`config.mk`:
```
export PLATFORM = asap7
export DESIGN_NAME = wb_bus_arbiter
export DESIGN_NICKNAME = d
export VERILOG_FILES = /design/src/rtl/wb_bus_arbiter.sv
export SDC_FILE = /design/constraint.sdc
export NUM_CORES = 1
export LEC_CHECK = 0
export BUFFER_PORTS_ARGS = -buffer_cell BUFx2_ASAP7_75t_R
export CAP_MARGIN = 20
export CORE_ASPECT_RATIO = 1.2
export CORE_MARGIN = 1
export CORE_UTILIZATION = 25
export CORNER = TC
export DETAILED_ROUTE_END_ITERATION = 8
export SYNTH_ARGS = -nofsm -noshare
export SYNTH_HDL_FRONTEND = slang
export SYNTH_SLANG_ARGS = --single-unit
```
`constraint.sdc`:
```
# times in ps, capacitances in fF
create_clock -name Clk -period 440 [get_ports Clk]
set_clock_uncertainty 5 [all_clocks]
set_input_delay 88 -clock Clk [delete_from_list [all_inputs] [get_ports Clk]]
set_output_delay 88 -clock Clk [all_outputs]
set_load 2 [all_outputs]
```
`src/rtl/wb_bus_arbiter.sv`:
```
// Round-robin arbiter for the shared 16-bit write-back bus.
// Registered one-hot grant and mux selects. Supports locked holds and a watchdog release.
module wb_bus_arbiter #(
   parameter int unsigned MAX_HOLD = 4,
   parameter int unsigned TIMEOUT  = 16
) (
   input  logic       Clk,
   input  logic       Reset,
   input  logic [3:0] Req,
   input  logic       Ack,
   input  logic       Lock,
   output logic [3:0] Grant,
   output logic       Sel1,
   output logic       Sel0,
   output logic       Busy,
   output logic       Timeout
);

   typedef enum logic {S_IDLE, S_GRANT} state_t;

   localparam logic [3:0] HOLD_LAST = 4'(MAX_HOLD - 1);
   localparam logic [4:0] WAIT_LAST = 5'(TIMEOUT - 1);

   state_t      state_q, state_n;
   logic [1:0]  ptr_q, ptr_n;
   logic [3:0]  hold_q, hold_n;
   logic [4:0]  wait_q, wait_n;
   logic [3:0]  grant_n;
   logic [1:0]  sel_n;
   logic        busy_n, timeout_n;
   logic [1:0]  owner;
   logic        release_bus;
   logic [2:0]  idle_pick, rel_pick;

   // Returns {found, index}: first requester at or after p, wrapping mod 4.
   function automatic logic [2:0] pick(input logic [3:0] req, input logic [1:0] p);
      logic       found;
      logic [1:0] idx, cand;
      found = 1'b0;
      idx   = '0;
      for (int unsigned i = 0; i < 4; i++) begin
         cand = p + 2'(i);
         if (!found && req[cand]) begin
            found = 1'b1;
            idx   = cand;
         end
      end
      return {found, idx};
   endfunction

   assign owner     = {Sel1, Sel0};
   assign idle_pick = pick(Req, ptr_q);
   assign rel_pick  = pick(Req, owner + 2'd1);

   always_comb begin
      state_n     = state_q;
      ptr_n       = ptr_q;
      hold_n      = hold_q;
      wait_n      = wait_q;
      grant_n     = Grant;
      sel_n       = owner;
      timeout_n   = 1'b0;
      release_bus = 1'b0;

      case (state_q)
         S_IDLE: begin
            if (idle_pick[2]) begin
               grant_n = 4'b0001 << idle_pick[1:0];
               sel_n   = idle_pick[1:0];
               hold_n  = '0;
               wait_n  = '0;
               state_n = S_GRANT;
            end
         end
         S_GRANT: begin
            if (Ack) begin
               if (Lock && Req[owner] && (hold_q < HOLD_LAST)) begin
                  hold_n = hold_q + 4'd1;
                  wait_n = '0;
               end else begin
                  release_bus = 1'b1;
               end
            end else if (!Req[owner]) begin
               release_bus = 1'b1;
            end else if (wait_q == WAIT_LAST) begin
               release_bus = 1'b1;
               timeout_n   = 1'b1;
            end else begin
               wait_n = wait_q + 5'd1;
            end
         end
         default: state_n = S_IDLE;
      endcase

      // Release re-arbitrates on the same edge from the slot after the old owner.
      if (release_bus) begin
         ptr_n  = owner + 2'd1;
         hold_n = '0;
         wait_n = '0;
         if (rel_pick[2]) begin
            grant_n = 4'b0001 << rel_pick[1:0];
            sel_n   = rel_pick[1:0];
            state_n = S_GRANT;
         end else begin
            grant_n = '0;
            state_n = S_IDLE;
         end
      end

      busy_n = (grant_n != 4'b0000);
   end

   always_ff @(posedge Clk or posedge Reset) begin
      if (Reset) begin
         state_q <= S_IDLE;
         ptr_q   <= '0;
         hold_q  <= '0;
         wait_q  <= '0;
         Grant   <= '0;
         Sel1    <= 1'b0;
         Sel0    <= 1'b0;
         Busy    <= 1'b0;
         Timeout <= 1'b0;
      end else begin
         state_q <= state_n;
         ptr_q   <= ptr_n;
         hold_q  <= hold_n;
         wait_q  <= wait_n;
         Grant   <= grant_n;
         Sel1    <= sel_n[1];
         Sel0    <= sel_n[0];
         Busy    <= busy_n;
         Timeout <= timeout_n;
      end
   end

endmodule

```
* Word level (Yosys, flattened, before mapping) *
Index checks and enable logic that the tools add are counted.

storage, ports and cells
  latch bits = 0
  bits of input ports = 8
  ROM bits = 0
  memories = 0
  memory bits (writable) = 0
  flip-flop bits (word level) = 20

operators by class
  muxes and demuxes = 66
  reduce and logical (&&, ||, !) cells = 17
  magnitude comparators = 10
  multipliers = 0
  bitwise logic cells = 1
  div/mod/pow operators = 0
  $add $sub $neg = 9
  shift operators = 2
  equality and inequality tests = 7

operator list
  operator             count
  $mux 4               8
  $mux 5               6
  $mux 1               29
  $lt 2x3->1 const B   9
  $mux 2               12
  $bmux 1 s2           9
  $pmux 5 s2           1
  $add 2x2->2 const B  4
  $logic_and 1x1->1    8
  $ne 4x2->1 const B   2
  $pmux 4 s2           1
  $shl 1x2->4 const A  2
  $add 2x1->2 const B  3
  $logic_not 1->1      6
  $add 5x1->5 const B  1
  $eq 5x4->1 const B   1
  $add 4x1->4 const B  1
  $lt 4x2->1 const B   1
  $ne 4x4->1 const B   1
  $reduce_and 4->1     1
  $reduce_bool 4->1    1
  $ne 3x1->1 const B   1
  $ne 3x2->1 const B   1
  $ne 3x3->1 const B   1
  other kinds (2)      2

* Longest topological paths before layout *
Gate-level depths: netlist of the first run.

  word-level depth = 17
  mapped depth = 8
  gate-level depth less buffers = 6

* Worst setup path after synthesis of the first run *
No wires, ideal clock.

  kind = input -> register
  from = in Req[3]
  to = reg Busy
  library setup time = 8.4 ps
  path buffers = 1
  setup slack = 133.3 ps
  stages = 7
  arrival = 293.4 ps
  required time = 426.6 ps
  path through = BUFx3 -> INVx1 -> OA211x2 -> AO211x2 -> AND5x1 -> AO21x2 -> OR4x2

between the ends
  cells in the longest elaborated chain, start to end = 17
  elaborated cells on any way between the ends = 59
  those cells by class = shift (2); mux (42); reduce/logical (15)

ends and longest elaborated chain
  element                       line  text
  start, declared               9     input logic [3:0] Req,
  $bmux 1 s2                    43    if (!found && req[cand]) begin
  $mux 1 (implied by the code)  43
  $mux 1                        43
  $logic_not 1->1               43
  $logic_and 1x1->1             43
  $mux 1                        43
  $logic_not 1->1               43
  $logic_and 1x1->1             43
  [... 3 more ...]              -
  $mux 2                        43
  $shl 1x2->4                   68    grant_n = 4'b0001 << idle_pick[1:0];
  $mux 4                        67    if (idle_pick[2]) begin
  $mux 4                        65    case (state_q)
  $mux 4 *                      96    if (release_bus) begin
  net grant_n[0]                28    logic [3:0] grant_n;
  $reduce_bool 4->1 *           110   busy_n = (grant_n != 4'b0000);
  net busy_n                    30    logic busy_n, timeout_n;
  end signal, assigned          132   Busy <= busy_n;
  end, declared                 15    output logic Busy,

The timed path passes the listed nets; every way through them passes the cells marked *. The select of a mux whose other input is x is not followed.
A chain may end at the register's enable or synchronous reset.

* Worst setup path in the final report of the first run *
  from = reg Sel0
  to = reg wait_q[1]

between the ends
  cells in the longest elaborated chain, start to end = 9
  elaborated cells on any way between the ends = 14
  those cells by class = eq/ne (4); mux (7); reduce/logical (3)

ends and longest elaborated chain
  element                                                    line    text
  start, declared                                            14      output logic Sel0,
  start signal, assigned                                     131     Sel0 <= sel_n[0];
  $bmux 1 s2 *                                               77, 83
  $mux 1 (implied by the code) *                             77, 83
  $logic_and 1x1->1 (2 in a row)                             77      if (Lock && Req[owner] && (hold_q < HOLD_LAST)) begin
  $mux 1                                                     77
  $mux 1                                                     76      if (Ack) begin
  $mux 1                                                     65
  $ne 4x2->1 (no source line), or another cell as far along  -
  $reduce_and 4->1 (no source line)                          -
  end signal, assigned                                       128     wait_q <= wait_n;
  end, declared                                              27      logic [4:0] wait_q, wait_n;

Mark *: on every way between the ends. The rest lies on a longest branch, timed or not. The select of a mux whose other input is x is not followed.

==> impl_metrics.json, run 1 <==
{
  "worst_r2r_path_depth": 6,
  "cts_resized": 0,
  "route.m3.wl_um": 184,
  "fmax_mhz": 3160,
  "cp.required_ps": 465,
  "drc": 0,
  "setup-tns-final_ps": 0,
  "route.antenna.remaining_nets": 0,
  "num_vias": 1350,
  "synth_most_common_cell": "INVx1",
  "r2r-end": "wait_q[1]$_DFFE_PP0P_",
  "drive_gt1_share_pct": 29.0,
  "rrSetupSlack_ps": 123,
  "hold_path_class": "primary input to flop",
  "fin_crit_ps": 317,
  "grt_max_degree": 21,
  "switchingPower_uw": 102,
  "syn_inst": 137,
  "worst_setup_path_end_kind": "flop",
  "endpoint": "wait_q[1]$_DFFE_PP0P_",
  "startpoint": "Sel0$_DFF_PP0_",
  "yosys-top-cells-count": "INVx1 (23), DFFASRHQNx1 (20), AO21x1 (11)",
  "crit_cells": 6,
  "slowest_stage": "DFFASRHQNx1",
  "htreeDepth": 1,
  "finalSetupViolCount": 0,
  "critPathMaxFanout": 11,
  "worstPathArrival_ps": 342,
  "core_area_um2": 75.0,
  "rows": 35,
  "ir_worst_vdd_uv": 1640,
  "place.port_buffers": 15,
  "async_reset_ff_share_pct": 100,
  "hpwl_um": 278,
  "timing.max_cap.violations": 0,
  "wl_m4_um": 23,
  "dr.pass1.iters": 2,
  "crit_chain": "NAND2x1 > OA211x2 > OR3x1 > NOR2x1 > AND4x1 > AO21x1",
  "gp_congestion": 0.523,
  "clockPowerShare_pct": 9.6,
  "yosysWarningCount": 1,
  "startpoint_type": "flop",
  "grt_setup_unrepaired": "no",
  "globalRouteTotalUtil_pct": 3.99,
  "tightest_slew_ps": 172,
  "synth_seq_cells": 20,
  "r2r-start": "Sel0$_DFF_PP0_",
  "synth_top_flop_cell": "DFFASRHQNx1",
  "cp_num_buf_inv": 0,
  "cp_top_family": "simple AND/OR/NAND/NOR gates",
  "hold_viol": 0,
  "nFillCells": 372,
  "slew_violations": 0,
  "cts_num_sinks": 20,
  "clkTransAtPathRegs_ps": 33,
  "power_density_nw_per_um2": 10500,
  "critPathMaxStageDelay_ps": 105,
  "root_buffer": "BUFx2",
  "wl_m2_um": 133,
  "cts_buffers": 3,
  "grt_pass1_wl_um": 595,
  "drt-total-wl_um": 353,
  "num_io_pins": 16,
  "postCtsSetupRepairBufs": 0,
  "synth.largest_area_cell": "DFFASRHQNx1",
  "syn_to_final_growth_pct": 19.2,
  "period_share_pct": 71.9,
  "holdWs_ps": 54.8,
  "num_antenna_cells": 0,
  "grt_overflow": 0,
  "die-area_um2": 116,
  "netSwitchingFraction_pct": 42.7,
  "synth_top_area_share_pct": 39.7,
  "avgSynthCellArea_um2": 0.139,
  "cts.path.max_buffers": 2,
  "via_per_inst": 5.65,
  "netlist_area_um2": 19.1,
  "fin_nets": 179,
  "cts_tree": "done",
  "p_leak_uw": 0.0135,
  "internal_power_uw": 137,
  "drt-wirelength-per-cell_um": 1.48,
  "grt_pass1_vias": 1301,
  "postCtsHoldBufs": 0,
  "dr.max_layer_used": "M5",
  "synthTopCellsByArea": "DFFASRHQNx1 (40%), INVx1 (5.3%), AO21x1 (5.0%)",
  "start_util_pct": 25.5,
  "seq_area_frac_synth_pct": 39.7,
  "min-delay-start": "Ack",
  "worstSkewPairLatency_ps": 46,
  "worstSetupPathType": "flop to flop",
  "die_y_um": 11.6,
  "first_iter_violations": 15,
  "p_comb_share_pct": 53.8,
  "dieWidth_um": 9.98,
  "power_frac_seq_pct": 36.7,
  "ys_types": 37,
  "status": "completed",
  "max_slew_margin_pct": 46.3
}
## cell usage in the layout (no fill, tap or decap), types with 2 or more instances in the layout
cell type	Yosys	routed
AND2x2	3	3
AND3x1	3	3
AND4x1	2	2
AO21x1	11	11
AO21x2	2	2
AO221x1	2	2
AO22x2	2	2
AO31x2	2	2
AOI21x1	2	2
AOI221x1	4	4
BUFx2	1	18
DFFASRHQNx1	20	20
INVx1	23	23
NAND2x1	5	5
NOR2x1	10	10
OA211x2	6	6
OA21x2	5	5
OAI21x1	5	5
OR3x1	6	6
OR4x1	3	3
OR4x2	2	2
TIEHIx1	1	20
XOR2x2	2	2
## routing by layer
layer  global-route usage [%]  vias to the layer above
M7                          0                        -
M5                       1.23                        0
M4                       1.35                       11
M2                       8.28                      760
M6                          0                        0
M1                          -                      526
M3                       8.51                       53
## power by group through the flow
stage	Clock [uW]	Sequential [uW]	Combinational (uW)
floorplan	0	81.8	116
global placement	0	89.2	128
detailed placement	0	88.9	128
CTS	23.3	87.6	129
global route	24.7	89.1	135
finish	22.8	87.6	129
## layout make-up
cell class	instances	area, um^2	share of cell area (%)
Clock buffer	3	0.219	0.960
Tie cell	20	0.875	3.84
Sequential cell	20	7.58	33.3
Inverter	24	1.06	4.67
Multi-Input combinational cell	87	9.90	43.5
Tap cell	70	2.04	8.96
Timing Repair Buffer	15	1.09	4.80
## worst min path at each step
| stage | to | slack, ps | depth (start not counted) |
|---|---|---|---|
| 2_1_floorplan | hold_q[2]$_DFFE_PP0P_ | 54 | 1 |
| 3_3_place_gp | hold_q[2]$_DFFE_PP0P_ | 58 | 1 |
| 3_5_place_dp | hold_q[2]$_DFFE_PP0P_ | 59 | 1 |
| 4_1_cts | Timeout$_DFF_PP0_ | 54 | 3 |
| 5_1_grt | Timeout$_DFF_PP0_ | 52 | 3 |
| 6_report | Timeout$_DFF_PP0_ | 55 | 3 |
## flip-flops by register name (all words and copies together), names as in the netlist
signal,count
Sel0,1
wait_q,5
ptr_q,2
Busy,1
Timeout,1
Sel1,1
state_q,1
Grant,4
hold_q,4
## logic make-up (layout without fill, tap and decap cells)
| group | after synthesis | in the layout | synth area share (%) |
|---|---|---|---|
| flip-flops | 20 | 20 | 39.7 |
| buffers and inverters | 29 | 42 | 8.24 |
| AO/OA/AOI/OAI | 45 | 45 | 29.8 |
| other | 1 | 20 | 0.229 |
| AND/OR/NAND/NOR | 40 | 40 | 20.3 |
| XOR/XNOR | 2 | 2 | 1.68 |
## per-stage QoR
stage | instance area (um^2) | total power, uW | setup WS (ps) | utilization [%] | std cells
after CTS | 22.8 | 240 | 125 | 30.4 | 239
after floorplan | 19.9 | 197 | 133 | - | 156
final | 22.8 | 239 | 123 | 30.4 | 239
after global placement | 22.6 | 217 | 104 | 30.1 | 236
after global routing | 22.8 | 249 | 116 | 30.4 | 239
after detailed placement | 22.6 | 217 | 104 | 30.1 | 236
## tightest hold or removal path, stage by stage
cell	delay (ps)
BUFx2	16
OR4x2	16
INVx1	6
(Power assumes the default switching activity.)
==> run 2: changes to the inputs <==
==> constraint.sdc (replaced) <==
# times in ps, capacitances in fF
create_clock -name Clk -period 280 [get_ports Clk]
set_clock_uncertainty 5 [all_clocks]
set_input_delay 56 -clock Clk [delete_from_list [all_inputs] [get_ports Clk]]
set_output_delay 56 -clock Clk [all_outputs]
set_load 2 [all_outputs]
==> impl_metrics.json, run 2 (synthesis results as in run 1) <==
{
  "status": "finished, violations left",
  "violations": "negative setup slack",
  "worstSetupPathType": "flop to flop",
  "final_common_cell": "BUFx3",
  "fin_nets": 205,
  "grt_pass1_vias": 1379,
  "cts_tree": "done",
  "ir_worst_vdd_uv": 2280,
  "drt-wirelength-per-cell_um": 1.36,
  "grt_max_degree": 21,
  "layout_common_cells": "BUFx3 (25), INVx1 (23), DFFASRHQNx1 (20), TIEHIx1 (20), BUFx2 (18)",
  "cts_buffers": 3,
  "tightest_slew_ps": 167,
  "reg_top3": "wait_q x5, Grant x4, hold_q x4",
  "globalRouteTotalUtil_pct": 3.91,
  "layout_setup_ws_ps": -1.69,
  "max_slew_margin_pct": 47.8,
  "endpoint": "Busy$_DFF_PP0_",
  "dieWidth_um": 9.98,
  "hpwl_um": 295,
  "p_leak_uw": 0.0175,
  "r2r-end": "Busy$_DFF_PP0_",
  "die-area_um2": 116,
  "via_per_inst": 5.33,
  "start_util_pct": 25.5,
  "largest_reg_flops": 5,
  "num_vias": 1418,
  "max_flop_register": "wait_q",
  "htreeDepth": 1,
  "period_share_pct": 101,
  "first_iter_violations": 27,
  "finalSetupViolCount": 1,
  "num_io_pins": 16,
  "route.antenna.remaining_nets": 0,
  "cts.path.max_buffers": 2,
  "r2r-start": "Sel0$_DFF_PP0_",
  "drc": 0,
  "power_uw": 422,
  "hold_path_class": "primary input to flop",
  "root_buffer": "BUFx2",
  "startpoint": "Sel0$_DFF_PP0_",
  "design_area_um2": 25.4,
  "gp_congestion": 0.525,
  "rows": 35,
  "place.port_buffers": 15,
  "startpoint_type": "flop",
  "fmax_mhz": 3550,
  "grt_pass1_wl_um": 600,
  "num_antenna_cells": 0,
  "worst_setup_path_end_kind": "flop",
  "hold_viol": 0,
  "grt_overflow": 0,
  "slew_violations": 0,
  "grt_setup_unrepaired": "yes",
  "drive_gt1_share_pct": 40.3,
  "drt-total-wl_um": 362,
  "core_area_um2": 75.0,
  "worst_r2r_path_depth": 7,
  "dr.pass1.iters": 3,
  "min_path_cells": 4,
  "rrSetupSlack_ps": -2,
  "timing.max_cap.violations": 0,
  "syn_to_final_growth_pct": 32.8,
  "power_density_nw_per_um2": 16600,
  "worstPathArrival_ps": 321,
  "placedInstanceArea_um2": 24.5,
  "fin_util_pct": 33.8,
  "cts_num_sinks": 20,
  "fin_crit_ps": 282,
  "critPathMaxFanout": 6,
  "worstSkewPairLatency_ps": 48,
  "cp.required_ps": 320,
  "die_y_um": 11.6,
  "clkTransAtPathRegs_ps": 37
}
==> run 2: cell count changes in the layout (fill, tap and decap cells not counted) <==
cell / delta
AND3x1: -1
BUFx6f: +1
OR3x2: +1
NOR2x1: -1
NOR2x2: +1
INVx3: +1
AND3x4: +1
OR3x1: -1
BUFx3: +25
==> run 2: report_power, final <==
part           switching, uW  total (uW)  internal (uW)  leakage (uW)
logic                    120         255            135        0.0140
clock network           28.0        40.6           12.6      0.000281
registers               23.9         127            103       0.00321
total                    172         422            250        0.0175
==> run 2: final cells by class <==
type / instances / area (um^2)
Sequential cell: 20 / 7.58
Clock inverter: 1 / 0.0729
Timing Repair Buffer: 41 / 3.43
Inverter: 24 / 1.06
Fill cell: 379 / 49.6
Tie cell: 20 / 0.875
Clock buffer: 3 / 0.219
Tap cell: 70 / 2.04
Multi-Input combinational cell: 87 / 10.1
==> run 2: worst max-delay path, cell delays in order (launching register included) <==
cell,delay (ps)
DFFASRHQNx1,85
BUFx3,35
AOI221x1,21
BUFx3,23
NOR3x1,16
AND4x2,24
AO21x2,26
OR4x2,43
==> run 2: repair_timing <==
item	CTS	global route
pin swaps	1	6
setup buffers	3	1
hold buffers	0	0
endpoints found under the setup margin	6	8
gates resized for setup	0	3
==> run 2: worst min path at each step <==
stage,startpoint,endpoint
after global placement,hold_q[1]$_DFFE_PP0P_,hold_q[1]$_DFFE_PP0P_
after detailed placement,hold_q[1]$_DFFE_PP0P_,hold_q[1]$_DFFE_PP0P_
final,Ack,Timeout$_DFF_PP0_
after global routing,Ack,Timeout$_DFF_PP0_
after CTS,Ack,Timeout$_DFF_PP0_
after floorplan,hold_q[2]$_DFFE_PP0P_,hold_q[2]$_DFFE_PP0P_
==> run 2: per-stage QoR <==
step	TNS (ps)	hold slack (ps)	instances	setup WS [ps]
after floorplan	-10.7	54.2	156	-7.55
after global placement	-7.62	64.0	258	-6.93
after detailed placement	-12.5	65.0	258	-7.26
after CTS	-6.44	34.6	265	-3.83
after global routing	-14.8	35.0	266	-8.01
final	-1.69	34.1	266	-1.69
==> run 2: layer usage <==
layer | wire [um] | GRT usage, % | vias to the layer above
M2 | 138 | 8.08 | 777
M6 | 0 | 0 | 0
M7 | 0 | 0 | -
M1 | - | - | 579
M4 | 20 | 1.17 | 8
M5 | 7 | 0.938 | 0
M3 | 194 | 8.64 | 54
